This run uses the ASAP7 PDK with modified .lib files. The gates' delay, capacitance and power values were changed, so the results differ from those of the original ASAP7. The other PDK files (.lef, .gds, wire RC) are unchanged.

<file path="config.mk">
export PLATFORM = asap7
export DESIGN_NAME = regfile
export DESIGN_NICKNAME = d
export VERILOG_FILES = /design/src/rtl/regfile.sv
export SDC_FILE = /design/constraint.sdc
export NUM_CORES = 2
export LEC_CHECK = 0
export ABC_AREA = 1
export BC_NLDM_LIB_FILES = /design/modified/asap7sc7p5t_AO_RVT_FF_nldm_211120.lib /design/modified/asap7sc7p5t_INVBUF_RVT_FF_nldm_220122.lib /design/modified/asap7sc7p5t_OA_RVT_FF_nldm_211120.lib /design/modified/asap7sc7p5t_SIMPLE_RVT_FF_nldm_211120.lib /design/modified/asap7sc7p5t_SEQ_RVT_FF_nldm_220123.lib
export BUFFER_PORTS_ARGS = -buffer_cell BUFx2_ASAP7_75t_R
export CELL_PAD_IN_SITES_DETAIL_PLACEMENT = 1
export CELL_PAD_IN_SITES_GLOBAL_PLACEMENT = 1
export CORE_MARGIN = 2
export CORE_UTILIZATION = 55
export CORNER = BC
export DETAILED_ROUTE_END_ITERATION = 8
export PLACE_DENSITY_LB_ADDON = 0.08
export SLEW_MARGIN = 20
export SYNTH_ARGS = -nofsm -noshare
export SYNTH_HDL_FRONTEND = slang
export SYNTH_SLANG_ARGS = --single-unit
export TNS_END_PERCENT = 10
</file>
<file path="constraint.sdc">
# times in ps, capacitances in fF
create_clock -name clk_i -period 450 [get_ports clk_i]
set_clock_uncertainty 5 [all_clocks]
set_input_delay 45 -clock clk_i [delete_from_list [all_inputs] [get_ports clk_i]]
set_output_delay 45 -clock clk_i [all_outputs]
set_load 0.5 [all_outputs]
</file>
<file path="src/rtl/regfile.sv">
// Architectural register file with a write-back hazard scoreboard.
// Two combinational read ports, one write port fed by write-back, and a
// per-register pending bit that decode uses to stall on read-after-write.
// Optional feature macro: REGFILE_BYPASS_EN forwards the in-flight
// write-back data to the read ports and masks the matching pending bit.
// Register address width is `BITS_REGFILE+1, normally supplied by defines.vh.

`ifndef BITS_REGFILE
`define BITS_REGFILE 4
`endif

module regfile #(
  parameter int DataSize = 32
) (
  input  logic                           clk_i,
  input  logic                           rst_i,
  input  logic                           wreg_i,
  input  logic [`BITS_REGFILE:0]         destination_i,
  input  logic [DataSize-1:0]            datareg_i,
  input  logic [`BITS_REGFILE:0]         rs1_addr_i,
  input  logic [`BITS_REGFILE:0]         rs2_addr_i,
  output logic [DataSize-1:0]            rs1_data_o,
  output logic [DataSize-1:0]            rs2_data_o,
  input  logic                           issue_i,
  input  logic [`BITS_REGFILE:0]         issue_dest_i,
  input  logic                           flush_i,
  output logic                           stall_o,
  output logic [(1<<(`BITS_REGFILE+1))-1:0] pending_o
);

  localparam int AddrW = `BITS_REGFILE + 1;
  localparam int NRegs = 1 << AddrW;

  logic [DataSize-1:0] regs [NRegs];
  logic [NRegs-1:0]    pending_q;
  logic [NRegs-1:0]    pending_d;
  logic                wr_live;
  logic                fwd1;
  logic                fwd2;

  assign wr_live = wreg_i && (destination_i != '0);

  // Register storage: write-back commits on the rising edge, r0 never written.
  always_ff @(posedge clk_i or negedge rst_i) begin
    if (!rst_i) begin
      regs <= '{default: '0};
    end else if (wr_live) begin
      regs[destination_i] <= datareg_i;
    end
  end

  // Scoreboard next state: clear on write-back, then set on issue so the
  // newer producer wins a same-register collision; flush overrides both.
  always_comb begin
    pending_d = pending_q;
    if (wreg_i) begin
      pending_d[destination_i] = 1'b0;
    end
    if (issue_i && (issue_dest_i != '0)) begin
      pending_d[issue_dest_i] = 1'b1;
    end
    if (flush_i) begin
      pending_d = '0;
    end
    pending_d[0] = 1'b0;
  end

  // Scoreboard register.
  always_ff @(posedge clk_i or negedge rst_i) begin
    if (!rst_i) begin
      pending_q <= '0;
    end else begin
      pending_q <= pending_d;
    end
  end

  // Forwarding match per read port; only meaningful with bypass compiled in.
  always_comb begin
    fwd1 = 1'b0;
    fwd2 = 1'b0;
`ifdef REGFILE_BYPASS_EN
    fwd1 = wr_live && (destination_i == rs1_addr_i);
    fwd2 = wr_live && (destination_i == rs2_addr_i);
`endif
  end

  // Read ports: r0 reads zero; bypass data is gated so reset forces zero.
  always_comb begin
    rs1_data_o = '0;
    rs2_data_o = '0;
    if (rst_i) begin
      if (fwd1) begin
        rs1_data_o = datareg_i;
      end else if (rs1_addr_i != '0) begin
        rs1_data_o = regs[rs1_addr_i];
      end
      if (fwd2) begin
        rs2_data_o = datareg_i;
      end else if (rs2_addr_i != '0) begin
        rs2_data_o = regs[rs2_addr_i];
      end
    end
  end

  // Hazard stall: an operand with an outstanding producer not being forwarded.
  always_comb begin
    stall_o = (pending_q[rs1_addr_i] & ~fwd1) | (pending_q[rs2_addr_i] & ~fwd2);
  end

  assign pending_o = pending_q;

endmodule

</file>
<file path="asap7_excerpts/config.mk">
# Some lines of asap7/config.mk
# A value set with ?= is a default, which the design's own settings replace.
export DONT_USE_CELLS          = *x1p*_ASAP7* *xp*_ASAP7*
export DONT_USE_CELLS          += SDF* ICG*
export IO_PLACER_H             ?= M4
export IO_PLACER_V             ?= M5
export PLACE_DENSITY ?= 0.60
export MIN_ROUTING_LAYER       ?= M2
export MIN_CLK_ROUTING_LAYER   ?= M4
export MAX_ROUTING_LAYER       ?= M7
</file>
<file path="asap7_excerpts/tech.lef">
# Some lines of asap7/lef/asap7_tech_1x_201209.lef
LAYER M2
  TYPE ROUTING ;
  DIRECTION HORIZONTAL ;
  WIDTH 0.018 ;
  PITCH 0.045 0.036 ;
END M2
LAYER M3
  TYPE ROUTING ;
  DIRECTION VERTICAL ;
  PITCH 0.036 ;
  WIDTH 0.018 ;
END M3
LAYER M4
  TYPE ROUTING ;
  DIRECTION HORIZONTAL ;
  PITCH 0.048 ;
  WIDTH 0.024 ;
END M4
LAYER M5
  TYPE ROUTING ;
  DIRECTION VERTICAL ;
  PITCH 0.048 ;
  WIDTH 0.024 ;
END M5
LAYER M6
  TYPE ROUTING ;
  DIRECTION HORIZONTAL ;
  PITCH 0.064 ;
  WIDTH 0.032 ;
END M6
LAYER M7
  TYPE ROUTING ;
  DIRECTION VERTICAL ;
  PITCH 0.064 ;
  WIDTH 0.032 ;
  TYPE ROUTING ;
  DIRECTION VERTICAL ;
END M7
# Some lines of asap7/lef/asap7sc7p5t_28_R_1x_220121a.lef
SITE asap7sc7p5t
  CLASS CORE ;
  SIZE 0.054 BY 0.270 ;
END asap7sc7p5t
</file>
<file path="asap7_excerpts/setRC.tcl">
# Some lines of asap7/setRC.tcl
# Resistance in kohm and capacitance in fF, per um of wire. Final timing uses extracted values instead.
set_layer_rc -layer M2 -resistance 4.62311E-02 -capacitance 1.84542E-01
set_layer_rc -layer M3 -resistance 3.63251E-02 -capacitance 1.53955E-01
set_layer_rc -layer M4 -resistance 2.03083E-02 -capacitance 1.89434E-01
set_layer_rc -layer M5 -resistance 1.93005E-02 -capacitance 1.71593E-01
set_layer_rc -layer M6 -resistance 1.18619E-02 -capacitance 1.76146E-01
set_layer_rc -layer M7 -resistance 1.25311E-02 -capacitance 1.47030E-01
set_wire_rc -signal -resistance 3.23151E-02 -capacitance 1.73323E-01
set_wire_rc -clock -resistance 5.13971E-02 -capacitance 1.44549E-01
</file>
<file path="asap7_excerpts/modified/cells.lib">
/* modified .lib (not the original values) */
/* An excerpt, not the whole library; the values are the modified ones that the flow read. It holds,
   for a selection of cell families, the type with the most total area after synthesis. Some cells
   of the worst setup path after layout are included. Some of that path's arcs have their delay
   table, with only the index points near the path's slews and loads. Further tables are examples,
   with their first few index points only. All files have the units and conditions of the first.
   Other cells, attributes and tables are omitted. */
/* /design/modified/asap7sc7p5t_AO_RVT_FF_nldm_211120.lib (modified) */
library (asap7sc7p5t_AO_RVT_FF_nldm_211120) {
  delay_model : table_lookup;
  capacitive_load_unit (1,ff);
  leakage_power_unit : "1pW";
  time_unit : "1ps";
  voltage_unit : "1V";
  input_threshold_pct_fall : 50;
  input_threshold_pct_rise : 50;
  nom_voltage : 0.77;
  output_threshold_pct_fall : 50;
  output_threshold_pct_rise : 50;
  slew_lower_threshold_pct_fall : 10;
  slew_lower_threshold_pct_rise : 10;
  slew_upper_threshold_pct_fall : 90;
  slew_upper_threshold_pct_rise : 90;
  lu_table_template (delay_template_7x7_x1) {
    variable_1 : input_net_transition;
    variable_2 : total_output_net_capacitance;
  }
  cell (AO21x1_ASAP7_75t_R) {
    area : 0.08748;
    leakage_power () {
      value : 39.3672;
    }
    pin (Y) {
      direction : output;
      function : "(A1 * A2) + (B)";
      max_capacitance : 46.08;
    }
    pin (A1) {
      direction : input;
      capacitance : 0.663409;
      rise_capacitance : 0.663409;
      fall_capacitance : 0.654409;
    }
    pin (A2) {
      direction : input;
      capacitance : 0.678565;
      rise_capacitance : 0.678565;
      fall_capacitance : 0.678381;
    }
    pin (B) {
      direction : input;
      capacitance : 0.678875;
      rise_capacitance : 0.670695;
      fall_capacitance : 0.678875;
    }
  }
  cell (AOI21x1_ASAP7_75t_R) {
    area : 0.11664;
    pin (Y) {
      direction : output;
      function : "(!A1 * !B) + (!A2 * !B)";
      max_capacitance : 23.04;
      timing () {
        related_pin : "A1";
        timing_sense : negative_unate;
        timing_type : combinational;
        cell_fall (delay_template_7x7_x1) {
          index_1 ("20, 40, 80");
          index_2 ("0.36, 0.72, 1.44, 2.88");
          values ( \
            "10.3843, 11.8023, 14.363, 18.6231", \
            "12.8934, 14.7567, 18.1244, 23.7575", \
            "16.1244, 18.4667, 22.8222, 30.0248" \
          );
        }
      }
    }
    pin (A1) {
      direction : input;
      capacitance : 1.32658;
      rise_capacitance : 1.30891;
      fall_capacitance : 1.32658;
    }
    pin (A2) {
      direction : input;
      capacitance : 1.16605;
      rise_capacitance : 1.16506;
      fall_capacitance : 1.16605;
    }
    pin (B) {
      direction : input;
      capacitance : 1.32853;
      rise_capacitance : 1.32853;
      fall_capacitance : 1.32587;
    }
  }
}
/* /design/modified/asap7sc7p5t_INVBUF_RVT_FF_nldm_220122.lib (modified) */
library (asap7sc7p5t_INVBUF_RVT_FF_nldm_211120) {
  lu_table_template (delay_template_7x7_x1) {
    variable_1 : input_net_transition;
    variable_2 : total_output_net_capacitance;
  }
  cell (BUFx2_ASAP7_75t_R) {
    area : 0.0729;
    leakage_power () {
      value : 35.6612;
    }
    pin (Y) {
      direction : output;
      function : "A";
      max_capacitance : 92.16;
    }
    pin (A) {
      direction : input;
      capacitance : 0.623205;
      rise_capacitance : 0.623205;
      fall_capacitance : 0.622842;
    }
  }
  cell (BUFx6f_ASAP7_75t_R) {
    area : 0.1458;
    pin (Y) {
      direction : output;
      function : "A";
      max_capacitance : 184.32;
      timing () {
        related_pin : "A";
        timing_sense : positive_unate;
        timing_type : combinational;
        cell_rise (delay_template_7x7_x1) {
          index_1 ("40, 80, 160");
          index_2 ("46.08, 92.16, 184.32");
          values ( \
            "40.6226, 62.0225, 104.698", \
            "45.3509, 66.8593, 109.647", \
            "51.6133, 72.9898, 115.738" \
          );
        }
      }
    }
    pin (A) {
      direction : input;
      capacitance : 1.43981;
      rise_capacitance : 1.43981;
      fall_capacitance : 1.43599;
    }
  }
  cell (CKINVDCx14_ASAP7_75t_R) {
    area : 0.40824;
    pin (Y) {
      direction : output;
      function : "!A";
      max_capacitance : 737.28;
      timing () {
        related_pin : "A";
        timing_sense : negative_unate;
        timing_type : combinational;
        cell_rise (delay_template_7x7_x1) {
          index_1 ("40, 80, 160");
          index_2 ("11.52, 23.04");
          values ( \
            "22.7911, 30.5596", \
            "30.147, 40.388", \
            "40.7449, 54.1236" \
          );
        }
      }
    }
    pin (A) {
      direction : input;
      capacitance : 7.90792;
      rise_capacitance : 7.90792;
      fall_capacitance : 7.89543;
    }
  }
  cell (INVx1_ASAP7_75t_R) {
    area : 0.04374;
    leakage_power () {
      value : 13.6988;
    }
    pin (Y) {
      direction : output;
      function : "!A";
      max_capacitance : 46.08;
    }
    pin (A) {
      direction : input;
      capacitance : 0.581159;
      rise_capacitance : 0.581126;
      fall_capacitance : 0.581159;
    }
  }
}
/* /design/modified/asap7sc7p5t_OA_RVT_FF_nldm_211120.lib (modified) */
library (asap7sc7p5t_OA_RVT_FF_nldm_211120) {
  lu_table_template (delay_template_7x7_x1) {
    variable_1 : input_net_transition;
    variable_2 : total_output_net_capacitance;
  }
  cell (OAI21x1_ASAP7_75t_R) {
    area : 0.11664;
    leakage_power () {
      value : 44.8716;
    }
    pin (Y) {
      direction : output;
      function : "(!A1 * !A2) + (!B)";
      max_capacitance : 46.08;
      timing () {
        related_pin : "A2";
        timing_sense : negative_unate;
        timing_type : combinational;
        cell_rise (delay_template_7x7_x1) {
          index_1 ("20, 40, 80");
          index_2 ("1.44, 2.88");
          values ( \
            "19.0687, 25.0451", \
            "23.73, 30.6545", \
            "30.572, 39.1153" \
          );
        }
      }
    }
    pin (A1) {
      direction : input;
      capacitance : 1.04094;
      rise_capacitance : 1.04094;
      fall_capacitance : 1.02893;
    }
    pin (A2) {
      direction : input;
      capacitance : 0.906293;
      rise_capacitance : 0.905192;
      fall_capacitance : 0.906293;
    }
    pin (B) {
      direction : input;
      capacitance : 1.15827;
      rise_capacitance : 1.15775;
      fall_capacitance : 1.15827;
    }
  }
}
/* /design/modified/asap7sc7p5t_SIMPLE_RVT_FF_nldm_211120.lib (modified) */
library (asap7sc7p5t_SIMPLE_RVT_FF_nldm_250407) {
  lu_table_template (delay_template_7x7) {
    variable_1 : input_net_transition;
    variable_2 : total_output_net_capacitance;
  }
  power_lut_template (power_template_7x7) {
    variable_1 : input_transition_time;
    variable_2 : total_output_net_capacitance;
  }
  cell (AND3x1_ASAP7_75t_R) {
    area : 0.08748;
    cell_leakage_power : 32.886;
    leakage_power () {
      value : 32.886;
    }
    pin (Y) {
      direction : output;
      function : "(A * B * C)";
      max_capacitance : 46.08;
      timing () {
        related_pin : "A";
        timing_sense : positive_unate;
        timing_type : combinational;
        cell_rise (delay_template_7x7) {
          index_1 ("5, 10, 20");
          index_2 ("0.72, 1.44");
          values ( \
            "26.2964, 30.5703", \
            "28.3928, 32.6429", \
            "32.5484, 36.8208" \
          );
        }
      }
    }
    pin (A) {
      direction : input;
      capacitance : 0.574923;
      rise_capacitance : 0.574131;
      fall_capacitance : 0.574923;
    }
    pin (B) {
      direction : input;
      capacitance : 0.538953;
      rise_capacitance : 0.538953;
      fall_capacitance : 0.529123;
    }
    pin (C) {
      direction : input;
      capacitance : 0.567967;
      rise_capacitance : 0.567967;
      fall_capacitance : 0.557461;
    }
  }
  cell (NAND2x1_ASAP7_75t_R) {
    area : 0.08748;
    cell_leakage_power : 27.7487;
    leakage_power () {
      value : 27.7487;
    }
    pin (Y) {
      direction : output;
      function : "(!A) + (!B)";
      max_capacitance : 46.08;
      timing () {
        related_pin : "B";
        timing_sense : negative_unate;
        timing_type : combinational;
        cell_rise (delay_template_7x7) {
          index_1 ("5, 10, 20");
          index_2 ("1.44, 2.88");
          values ( \
            "8.56145, 12.6455", \
            "10.2139, 14.3069", \
            "13.2252, 17.7827" \
          );
        }
      }
      internal_power () {
        related_pin : "B";
        rise_power (power_template_7x7) {
          index_1 ("5, 10");
          index_2 ("0.72, 1.44, 2.88");
          values ( \
            "0.238273, 0.260509, 0.280855", \
            "0.217319, 0.236611, 0.259051" \
          );
        }
      }
    }
    pin (A) {
      direction : input;
      capacitance : 0.981872;
      rise_capacitance : 0.981872;
      fall_capacitance : 0.951232;
    }
    pin (B) {
      direction : input;
      capacitance : 0.9833;
      rise_capacitance : 0.981835;
      fall_capacitance : 0.9833;
    }
  }
  cell (NOR2x1_ASAP7_75t_R) {
    area : 0.08748;
    cell_leakage_power : 19.2666;
    leakage_power () {
      value : 19.2666;
    }
    pin (Y) {
      direction : output;
      function : "(!A * !B)";
      max_capacitance : 46.08;
      internal_power () {
        related_pin : "B";
        rise_power (power_template_7x7) {
          index_1 ("5, 10, 20");
          index_2 ("0.72, 1.44");
          values ( \
            "0.454566, 0.465071", \
            "0.442886, 0.451598", \
            "0.440822, 0.445243" \
          );
        }
      }
    }
    pin (A) {
      direction : input;
      capacitance : 0.81708;
      rise_capacitance : 0.789563;
      fall_capacitance : 0.81708;
    }
    pin (B) {
      direction : input;
      capacitance : 0.828143;
      rise_capacitance : 0.828143;
      fall_capacitance : 0.826673;
    }
  }
  cell (NOR3x1_ASAP7_75t_R) {
    area : 0.16038;
    pin (Y) {
      direction : output;
      function : "(!A * !B * !C)";
      max_capacitance : 46.08;
      timing () {
        related_pin : "B";
        timing_sense : negative_unate;
        timing_type : combinational;
        cell_rise (delay_template_7x7) {
          index_1 ("20, 40, 80");
          index_2 ("0.72, 1.44, 2.88");
          values ( \
            "12.684, 15.3848, 20.2238", \
            "15.1294, 18.4611, 24.1817", \
            "17.8307, 22.2334, 29.5557" \
          );
        }
      }
    }
    pin (A) {
      direction : input;
      capacitance : 1.07642;
      rise_capacitance : 1.07642;
      fall_capacitance : 1.07289;
    }
    pin (B) {
      direction : input;
      capacitance : 1.04737;
      rise_capacitance : 1.01042;
      fall_capacitance : 1.04737;
    }
    pin (C) {
      direction : input;
      capacitance : 1.0179;
      rise_capacitance : 0.976927;
      fall_capacitance : 1.0179;
    }
  }
  cell (OR5x1_ASAP7_75t_R) {
    area : 0.11664;
    cell_leakage_power : 35.091;
    leakage_power () {
      value : 35.091;
    }
    pin (Y) {
      direction : output;
      function : "(A) + (B) + (C) + (D) + (E)";
      max_capacitance : 46.08;
      timing () {
        related_pin : "A";
        timing_sense : positive_unate;
        timing_type : combinational;
        cell_rise (delay_template_7x7) {
          index_1 ("5, 10");
          index_2 ("0.72, 1.44");
          values ( \
            "16.744, 19.7356", \
            "18.8658, 21.857" \
          );
        }
      }
    }
    pin (A) {
      direction : input;
      capacitance : 0.573013;
      rise_capacitance : 0.573013;
      fall_capacitance : 0.57109;
    }
    pin (B) {
      direction : input;
      capacitance : 0.527703;
      rise_capacitance : 0.516195;
      fall_capacitance : 0.527703;
    }
    pin (C) {
      direction : input;
      capacitance : 0.525679;
      rise_capacitance : 0.513612;
      fall_capacitance : 0.525679;
    }
    pin (D) {
      direction : input;
      capacitance : 0.526089;
      rise_capacitance : 0.513085;
      fall_capacitance : 0.526089;
    }
    pin (E) {
      direction : input;
      capacitance : 0.567265;
      rise_capacitance : 0.553434;
      fall_capacitance : 0.567265;
    }
  }
  cell (TIEHIx1_ASAP7_75t_R) {
    area : 0.04374;
    cell_leakage_power : 0.536205;
    leakage_power () {
      value : 0.536205;
    }
    pin (H) {
      direction : output;
      function : "1";
    }
  }
}
/* /design/modified/asap7sc7p5t_SEQ_RVT_FF_nldm_220123.lib (modified) */
library (asap7sc7p5t_SEQ_RVT_FF_nldm_220123) {
  lu_table_template (delay_template_7x7) {
    variable_1 : input_net_transition;
    variable_2 : total_output_net_capacitance;
  }
  power_lut_template (passive_power_template_7x1) {
    variable_1 : input_transition_time;
  }
  cell (DFFASRHQNx1_ASAP7_75t_R) {
    area : 0.37908;
    leakage_power () {
      value : 93.4288;
    }
    pin (QN) {
      direction : output;
      function : "IQN";
      max_capacitance : 46.08;
      timing () {
        related_pin : "CLK";
        timing_sense : non_unate;
        timing_type : rising_edge;
        cell_rise (delay_template_7x7) {
          index_1 ("5, 10, 20");
          index_2 ("0.72, 1.44, 2.88");
          values ( \
            "35.4661, 38.8568, 44.4532", \
            "36.9206, 40.321, 45.9201", \
            "39.5201, 42.9208, 48.5195" \
          );
        }
      }
    }
    pin (CLK) {
      direction : input;
      capacitance : 0.493089;
      rise_capacitance : 0.493089;
      fall_capacitance : 0.492899;
      internal_power () {
        when : "(!D * !RESETN * !SETN * !QN)";
        rise_power (passive_power_template_7x1) {
          index_1 ("5, 10, 20");
          values ( \
            "0.250875, 0.247245, 0.243729" \
          );
        }
      }
    }
    pin (D) {
      direction : input;
      capacitance : 0.61096;
      rise_capacitance : 0.61096;
      fall_capacitance : 0.608101;
    }
    pin (RESETN) {
      direction : input;
      capacitance : 0.786851;
      rise_capacitance : 0.786851;
      fall_capacitance : 0.784297;
    }
    pin (SETN) {
      direction : input;
      capacitance : 1.14117;
      rise_capacitance : 1.13887;
      fall_capacitance : 1.14117;
    }
    ff (IQN,IQNN) {
      clear : "!SETN";
      clocked_on : "CLK";
      next_state : "!D";
      preset : "!RESETN";
    }
  }
}
</file>
(results with the modified .lib)
# Cells and area after synthesis, for the excerpt's cell types
# synth_cell_usage
cell_type,n,area_um2
DFFASRHQNx1,1023,387.799
NOR2x1,1663,145.479
NAND2x1,1638,143.292
AO21x1,1056,92.379
BUFx2,540,39.366
INVx1,718,31.405
AOI21x1,263,30.676
OAI21x1,216,25.194
NOR3x1,39,6.255
AND3x1,16,1.400
BUFx6f,7,1.021
OR5x1,3,0.350
TIEHIx1,1,0.044
types not in the excerpt (22),1340,184.743
total,8523,1089.403

# Worst setup path after layout, arc by arc
# Loads are pin plus wire capacitance. Wire resistance can move a delay away from a plain table lookup.
# layout_launch
kind,input -> output
input_arrival_ps,45.0
# layout_arcs
cell_type,pins,edges,input_wire_delay_ps,input_transition_ps,fanout,load_cap_fF,cell_delay_ps
BUFx8,A -> Y,fall -> fall,0.1,0.3,22,40.06,18.6
CKINVDCx14,A -> Y,fall -> rise,34.9,114.7,13,15.54,38.0
BUFx6f,A -> Y,rise -> rise,1.3,48.7,43,59.53,23.1
NOR2x1,B -> Y,rise -> fall,73.1,232.4,1,0.96,26.4
OAI21x1,A2 -> Y,fall -> rise,0.1,38.9,1,1.65,24.5
AOI21x1,A1 -> Y,rise -> fall,0.2,40.3,1,1.34,17.7
NOR3x1,B -> Y,fall -> rise,0.1,29.5,1,1.87,18.3
NAND2x1,B -> Y,rise -> fall,0.4,27.6,1,1.11,9.8
NAND2x1,B -> Y,fall -> rise,0.1,12.7,1,2.34,13.5
NOR2x1,B -> Y,rise -> fall,0.5,25.9,1,3.73,21.2
BUFx2,A -> Y,fall -> fall,1.9,29.7,1,1.16,20.6
# layout_capture
arrival_time_ps,389.4
t_required_ps,400.0
slack_ps,10.6

(results with the modified .lib)
==> flow_results.xml <==
<?xml version="1.0" encoding="UTF-8"?>
<metrics>
  <group name="logic_synthesis">
    <metric name="synthesis.area_per_instance" unit="um^2">0.128</metric>
    <metric name="yosys_register_bits" unit="">1023</metric>
    <metric name="synth.yosys.warnings" unit="">1</metric>
    <metric name="netlist_instances" unit="">8523</metric>
    <metric name="asyncSetResetFlopFracSynth" unit="%">100</metric>
    <metric name="synthesis.area" unit="um^2">1090</metric>
    <metric name="yosysUniqueCellTypes" unit="">35</metric>
    <metric name="synth_seq_area_share" unit="%">35.6</metric>
    <metric name="synth-main-ff-cell" unit="">DFFASRHQNx1_ASAP7_75t_R</metric>
  </group>
  <group name="clocking">
    <metric name="cts_htree_levels" unit="">2</metric>
    <metric name="cts_repair_resize_count" unit="">0</metric>
    <metric name="tritoncts" unit="">done</metric>
    <metric name="cts.sinks" unit="">1023</metric>
    <metric name="cts.root.buffer_cell" unit="">BUFx16f_ASAP7_75t_R</metric>
    <metric name="cts-root-to-sink-buffers" unit="">3</metric>
    <metric name="post-cts-setup-buffers" unit="">0</metric>
    <metric name="numCtsBuffers" unit="">54</metric>
    <metric name="worstSkewPairLatency" unit="ps">86</metric>
    <metric name="cts_hold_buffers" unit="">96</metric>
    <metric name="clkTransAtPathRegs" unit="ps">16</metric>
  </group>
  <group name="timing">
    <metric name="setup-violations-final" unit="">0</metric>
    <metric name="timing_hold_violations_final" unit="">0</metric>
    <metric name="fin_crit" unit="ps">439</metric>
    <metric name="whs" unit="ps">12.3</metric>
    <metric name="max-slew-margin-rel" unit="%">11.5</metric>
    <metric name="worst-slew-pin-transition" unit="ps">283</metric>
    <metric name="slew_violations" unit="">0</metric>
    <metric name="grt_setup_unrepaired" unit="">no</metric>
    <metric name="fin_crit_sh" unit="%">97.7</metric>
    <metric name="fin_tns_setup" unit="ps">0</metric>
    <metric name="max_clock_freq" unit="GHz">2.28</metric>
  </group>
  <group name="power_and_ir_drop">
    <metric name="peak_supply_drop" unit="uV">4910</metric>
    <metric name="cellPowerDensity" unit="nW/um^2">8240</metric>
    <metric name="power.leakage" unit="uW">0.264</metric>
  </group>
  <group name="detailed_routing">
    <metric name="routed-via-count" unit="">83400</metric>
    <metric name="detailed_route_vias_per_instance" unit="">8.43</metric>
    <metric name="detail_route.wirelength.m2" unit="um">11100</metric>
    <metric name="highest-signal-layer" unit="">M6</metric>
    <metric name="post-route-drc-count" unit="">0</metric>
    <metric name="firstDrtPassIters" unit="">6</metric>
    <metric name="finalWirelength" unit="um">35100</metric>
    <metric name="average_wire_per_standard_cell" unit="um">3.55</metric>
    <metric name="ant_nets" unit="">0</metric>
    <metric name="detail_route.iter0.violations" unit="">1813</metric>
    <metric name="m3WireLength" unit="um">17700</metric>
    <metric name="dr_wl_m4" unit="um">5440</metric>
  </group>
  <group name="global_route">
    <metric name="grt_pass1_vias" unit="">74200</metric>
    <metric name="maximum_number_of_pins_on_one_net_before_global_route_repair" unit="">114</metric>
    <metric name="grt_use_total" unit="%">17.4</metric>
    <metric name="overflow" unit="">0</metric>
    <metric name="grt_pass1_wl" unit="um">49500</metric>
  </group>
  <group name="cells_and_area">
    <metric name="final_net_count" unit="">9496</metric>
    <metric name="antennaDiodeCount" unit="">0</metric>
    <metric name="drive_gt1_share" unit="%">10.3</metric>
    <metric name="synth_to_layout_area_growth" unit="%">7.82</metric>
  </group>
  <group name="critical_path">
    <metric name="critical_path.endpoint_type" unit="">output port</metric>
    <metric name="worst-path-buf-inv" unit="">4</metric>
    <metric name="regToRegSetupSlack" unit="ps">315</metric>
    <metric name="timing.critical_path.from" unit="">rs2_addr_i[0]</metric>
    <metric name="rr_startpoint" unit="">pending_o[1]</metric>
    <metric name="rr_worst_depth" unit="">4</metric>
    <metric name="timing.critical_path.to" unit="">rs2_data_o[13]</metric>
    <metric name="cp_num_cells" unit="">11</metric>
    <metric name="biggest_fanout_along_the_worst_timing_path" unit="">43</metric>
    <metric name="critical_path_startpoint_category" unit="">input port</metric>
    <metric name="critPathMaxStageDelay" unit="ps">38</metric>
    <metric name="worst_path_max_delay_cell" unit="">CKINVDCx14_ASAP7_75t_R</metric>
    <metric name="timing.critical_path.cells" unit="">BUFx8 -&gt; CKINVDCx14 -&gt; BUFx6f -&gt; NOR2x1 -&gt; OAI21x1 -&gt; AOI21x1 -&gt; NOR3x1 -&gt; NAND2x1 -&gt; NAND2x1 -&gt; NOR2x1 -&gt; BUFx2</metric>
    <metric name="critPathTopFamily" unit="">buffers and inverters</metric>
    <metric name="worst_ep_required_time" unit="ps">400</metric>
    <metric name="regToRegEndpoint" unit="">pending_o[1]</metric>
    <metric name="start_to_end_type_of_the_worst_setup_path" unit="">in2out</metric>
    <metric name="worstPathArrival" unit="ps">389</metric>
  </group>
  <group name="placement">
    <metric name="dpl.hpwl" unit="um">22500</metric>
    <metric name="globalplace.congestion" unit="">0.598</metric>
    <metric name="portBuffers" unit="">152</metric>
  </group>
  <group name="floorplan">
    <metric name="starting_density_of_the_core" unit="%">55.4</metric>
    <metric name="die_height" unit="um">48.5</metric>
    <metric name="placeableCoreArea" unit="um^2">1970</metric>
    <metric name="num_io_pins" unit="">154</metric>
    <metric name="die_area" unit="um^2">2350</metric>
    <metric name="die_span_in_x" unit="um">48.5</metric>
    <metric name="fp_rows" unit="">164</metric>
  </group>
  <group name="worst_hold_path">
    <metric name="worstHoldPathType" unit="">in2async</metric>
  </group>
  <group name="outcome">
    <metric name="run_status" unit="">finished clean</metric>
  </group>
  <group name="flow_run">
    <metric name="max-cap-violations" unit="">0</metric>
  </group>
</metrics>
sequential cells by signal, indices dropped and copies added (netlist names):
| register | flops |
|---|---|
| regs | 992 |
| pending_o | 31 |
per-layer routing:
| metal | vias up | GRT usage [%] |
|---|---|---|
| M1 | 27800 | - |
| M2 | 48100 | 40.1 |
| M3 | 6866 | 37.1 |
| M4 | 513 | 4.51 |
| M5 | 5 | 2.74 |
| M6 | 0 | 0 |
| M7 | - | 0 |
synth_stat cells (3+ instances only):
cell type / n / area share (%)
AND3x1_ASAP7_75t_R: 16 / 0.13
AO21x1_ASAP7_75t_R: 1056 / 8.5
AO21x2_ASAP7_75t_R: 56 / 0.52
AO22x1_ASAP7_75t_R: 20 / 0.24
AOI21x1_ASAP7_75t_R: 263 / 2.8
AOI22x1_ASAP7_75t_R: 81 / 1.1
BUFx12f_ASAP7_75t_R: 8 / 0.19
BUFx2_ASAP7_75t_R: 540 / 3.6
BUFx3_ASAP7_75t_R: 143 / 1.1
BUFx4f_ASAP7_75t_R: 4 / 0.043
BUFx6f_ASAP7_75t_R: 7 / 0.094
DFFASRHQNx1_ASAP7_75t_R: 1023 / 36
INVx1_ASAP7_75t_R: 718 / 2.9
INVx2_ASAP7_75t_R: 8 / 0.043
INVx4_ASAP7_75t_R: 3 / 0.024
INVx5_ASAP7_75t_R: 3 / 0.028
NAND2x1_ASAP7_75t_R: 1638 / 13
NAND3x1_ASAP7_75t_R: 765 / 11
NOR2x1_ASAP7_75t_R: 1663 / 13
NOR2x2_ASAP7_75t_R: 6 / 0.080
NOR3x1_ASAP7_75t_R: 39 / 0.57
OA21x2_ASAP7_75t_R: 230 / 2.2
OAI21x1_ASAP7_75t_R: 216 / 2.3
OR3x2_ASAP7_75t_R: 3 / 0.028
OR5x1_ASAP7_75t_R: 3 / 0.032
per-stage QoR:
| step | util (%) | instance area (um^2) | instances | power [uW] | worst slack [ps] |
|---|---|---|---|---|---|
| after floorplan | - | 1130 | 9545 | 6100 | 193 |
| after global placement | 57.8 | 1140 | 9698 | 6590 | 52.2 |
| after detailed placement | 57.8 | 1140 | 9698 | 6650 | 47.9 |
| after CTS | 59.7 | 1170 | 9893 | 9620 | 46.9 |
| after global routing | 59.7 | 1170 | 9893 | 9930 | 11.3 |
| final | 59.7 | 1170 | 9893 | 9680 | 10.6 |
layout by cell type (no fill, tap or decap), types with 216 or more instances in the layout:
master / instances
NOR2x1_ASAP7_75t_R: 1662
NAND2x1_ASAP7_75t_R: 1612
AO21x1_ASAP7_75t_R: 1056
DFFASRHQNx1_ASAP7_75t_R: 1023
TIEHIx1_ASAP7_75t_R: 1023
NAND3x1_ASAP7_75t_R: 765
INVx1_ASAP7_75t_R: 722
AOI21x1_ASAP7_75t_R: 263
BUFx2_ASAP7_75t_R: 239
OA21x2_ASAP7_75t_R: 230
OAI21x1_ASAP7_75t_R: 216
report_power, final:
part	internal (uW)	switching, uW	total [uW]	leakage, uW
clock network	1670	1320	2990	0.0127
registers	2820	565	3390	0.0579
logic	1290	2010	3310	0.194
tightest hold or removal path: stages:
cell and delay [ps]:
BUFx2_ASAP7_75t_R 10, BUFx2_ASAP7_75t_R 12, BUFx8_ASAP7_75t_R 18, BUFx6f_ASAP7_75t_R 29
worst min path at each step:
| stage | start | to | slack (ps) | cells after the start |
|---|---|---|---|---|
| detailed placement | rst_i | regs[568] | 47 | 1 |
| global route | rst_i | regs[568] | 8 | 4 |
| global placement | rst_i | regs[568] | 47 | 1 |
| CTS | datareg_i[30] | regs[350] | 0.6 | 3 |
| finish | rst_i | regs[991] | 12 | 4 |
| floorplan | rst_i | pending_o[10] | 24 | 0 |
layout make-up:
class                      count  area (um^2)
inverter                     733         33.3
fill                       14700          793
timing repair buffer         540         50.6
sequential                  1023          388
tap                          411         12.0
tie                         1024         44.8
clock buffer                  79         29.2
clock inverter                20         1.90
multi-input combinational   6063          615
logic make-up after synthesis:
| family | count (synthesis) | share of synthesized area, % |
|---|---|---|
| AND/OR/NAND/NOR | 4141 | 38.7 |
| flip-flops | 1023 | 35.6 |
| AO/OA/AOI/OAI | 1922 | 17.6 |
| other | 2 | 0.00803 |
| buffers and inverters | 1435 | 8.08 |
Power figures use the tool's default switching activity.
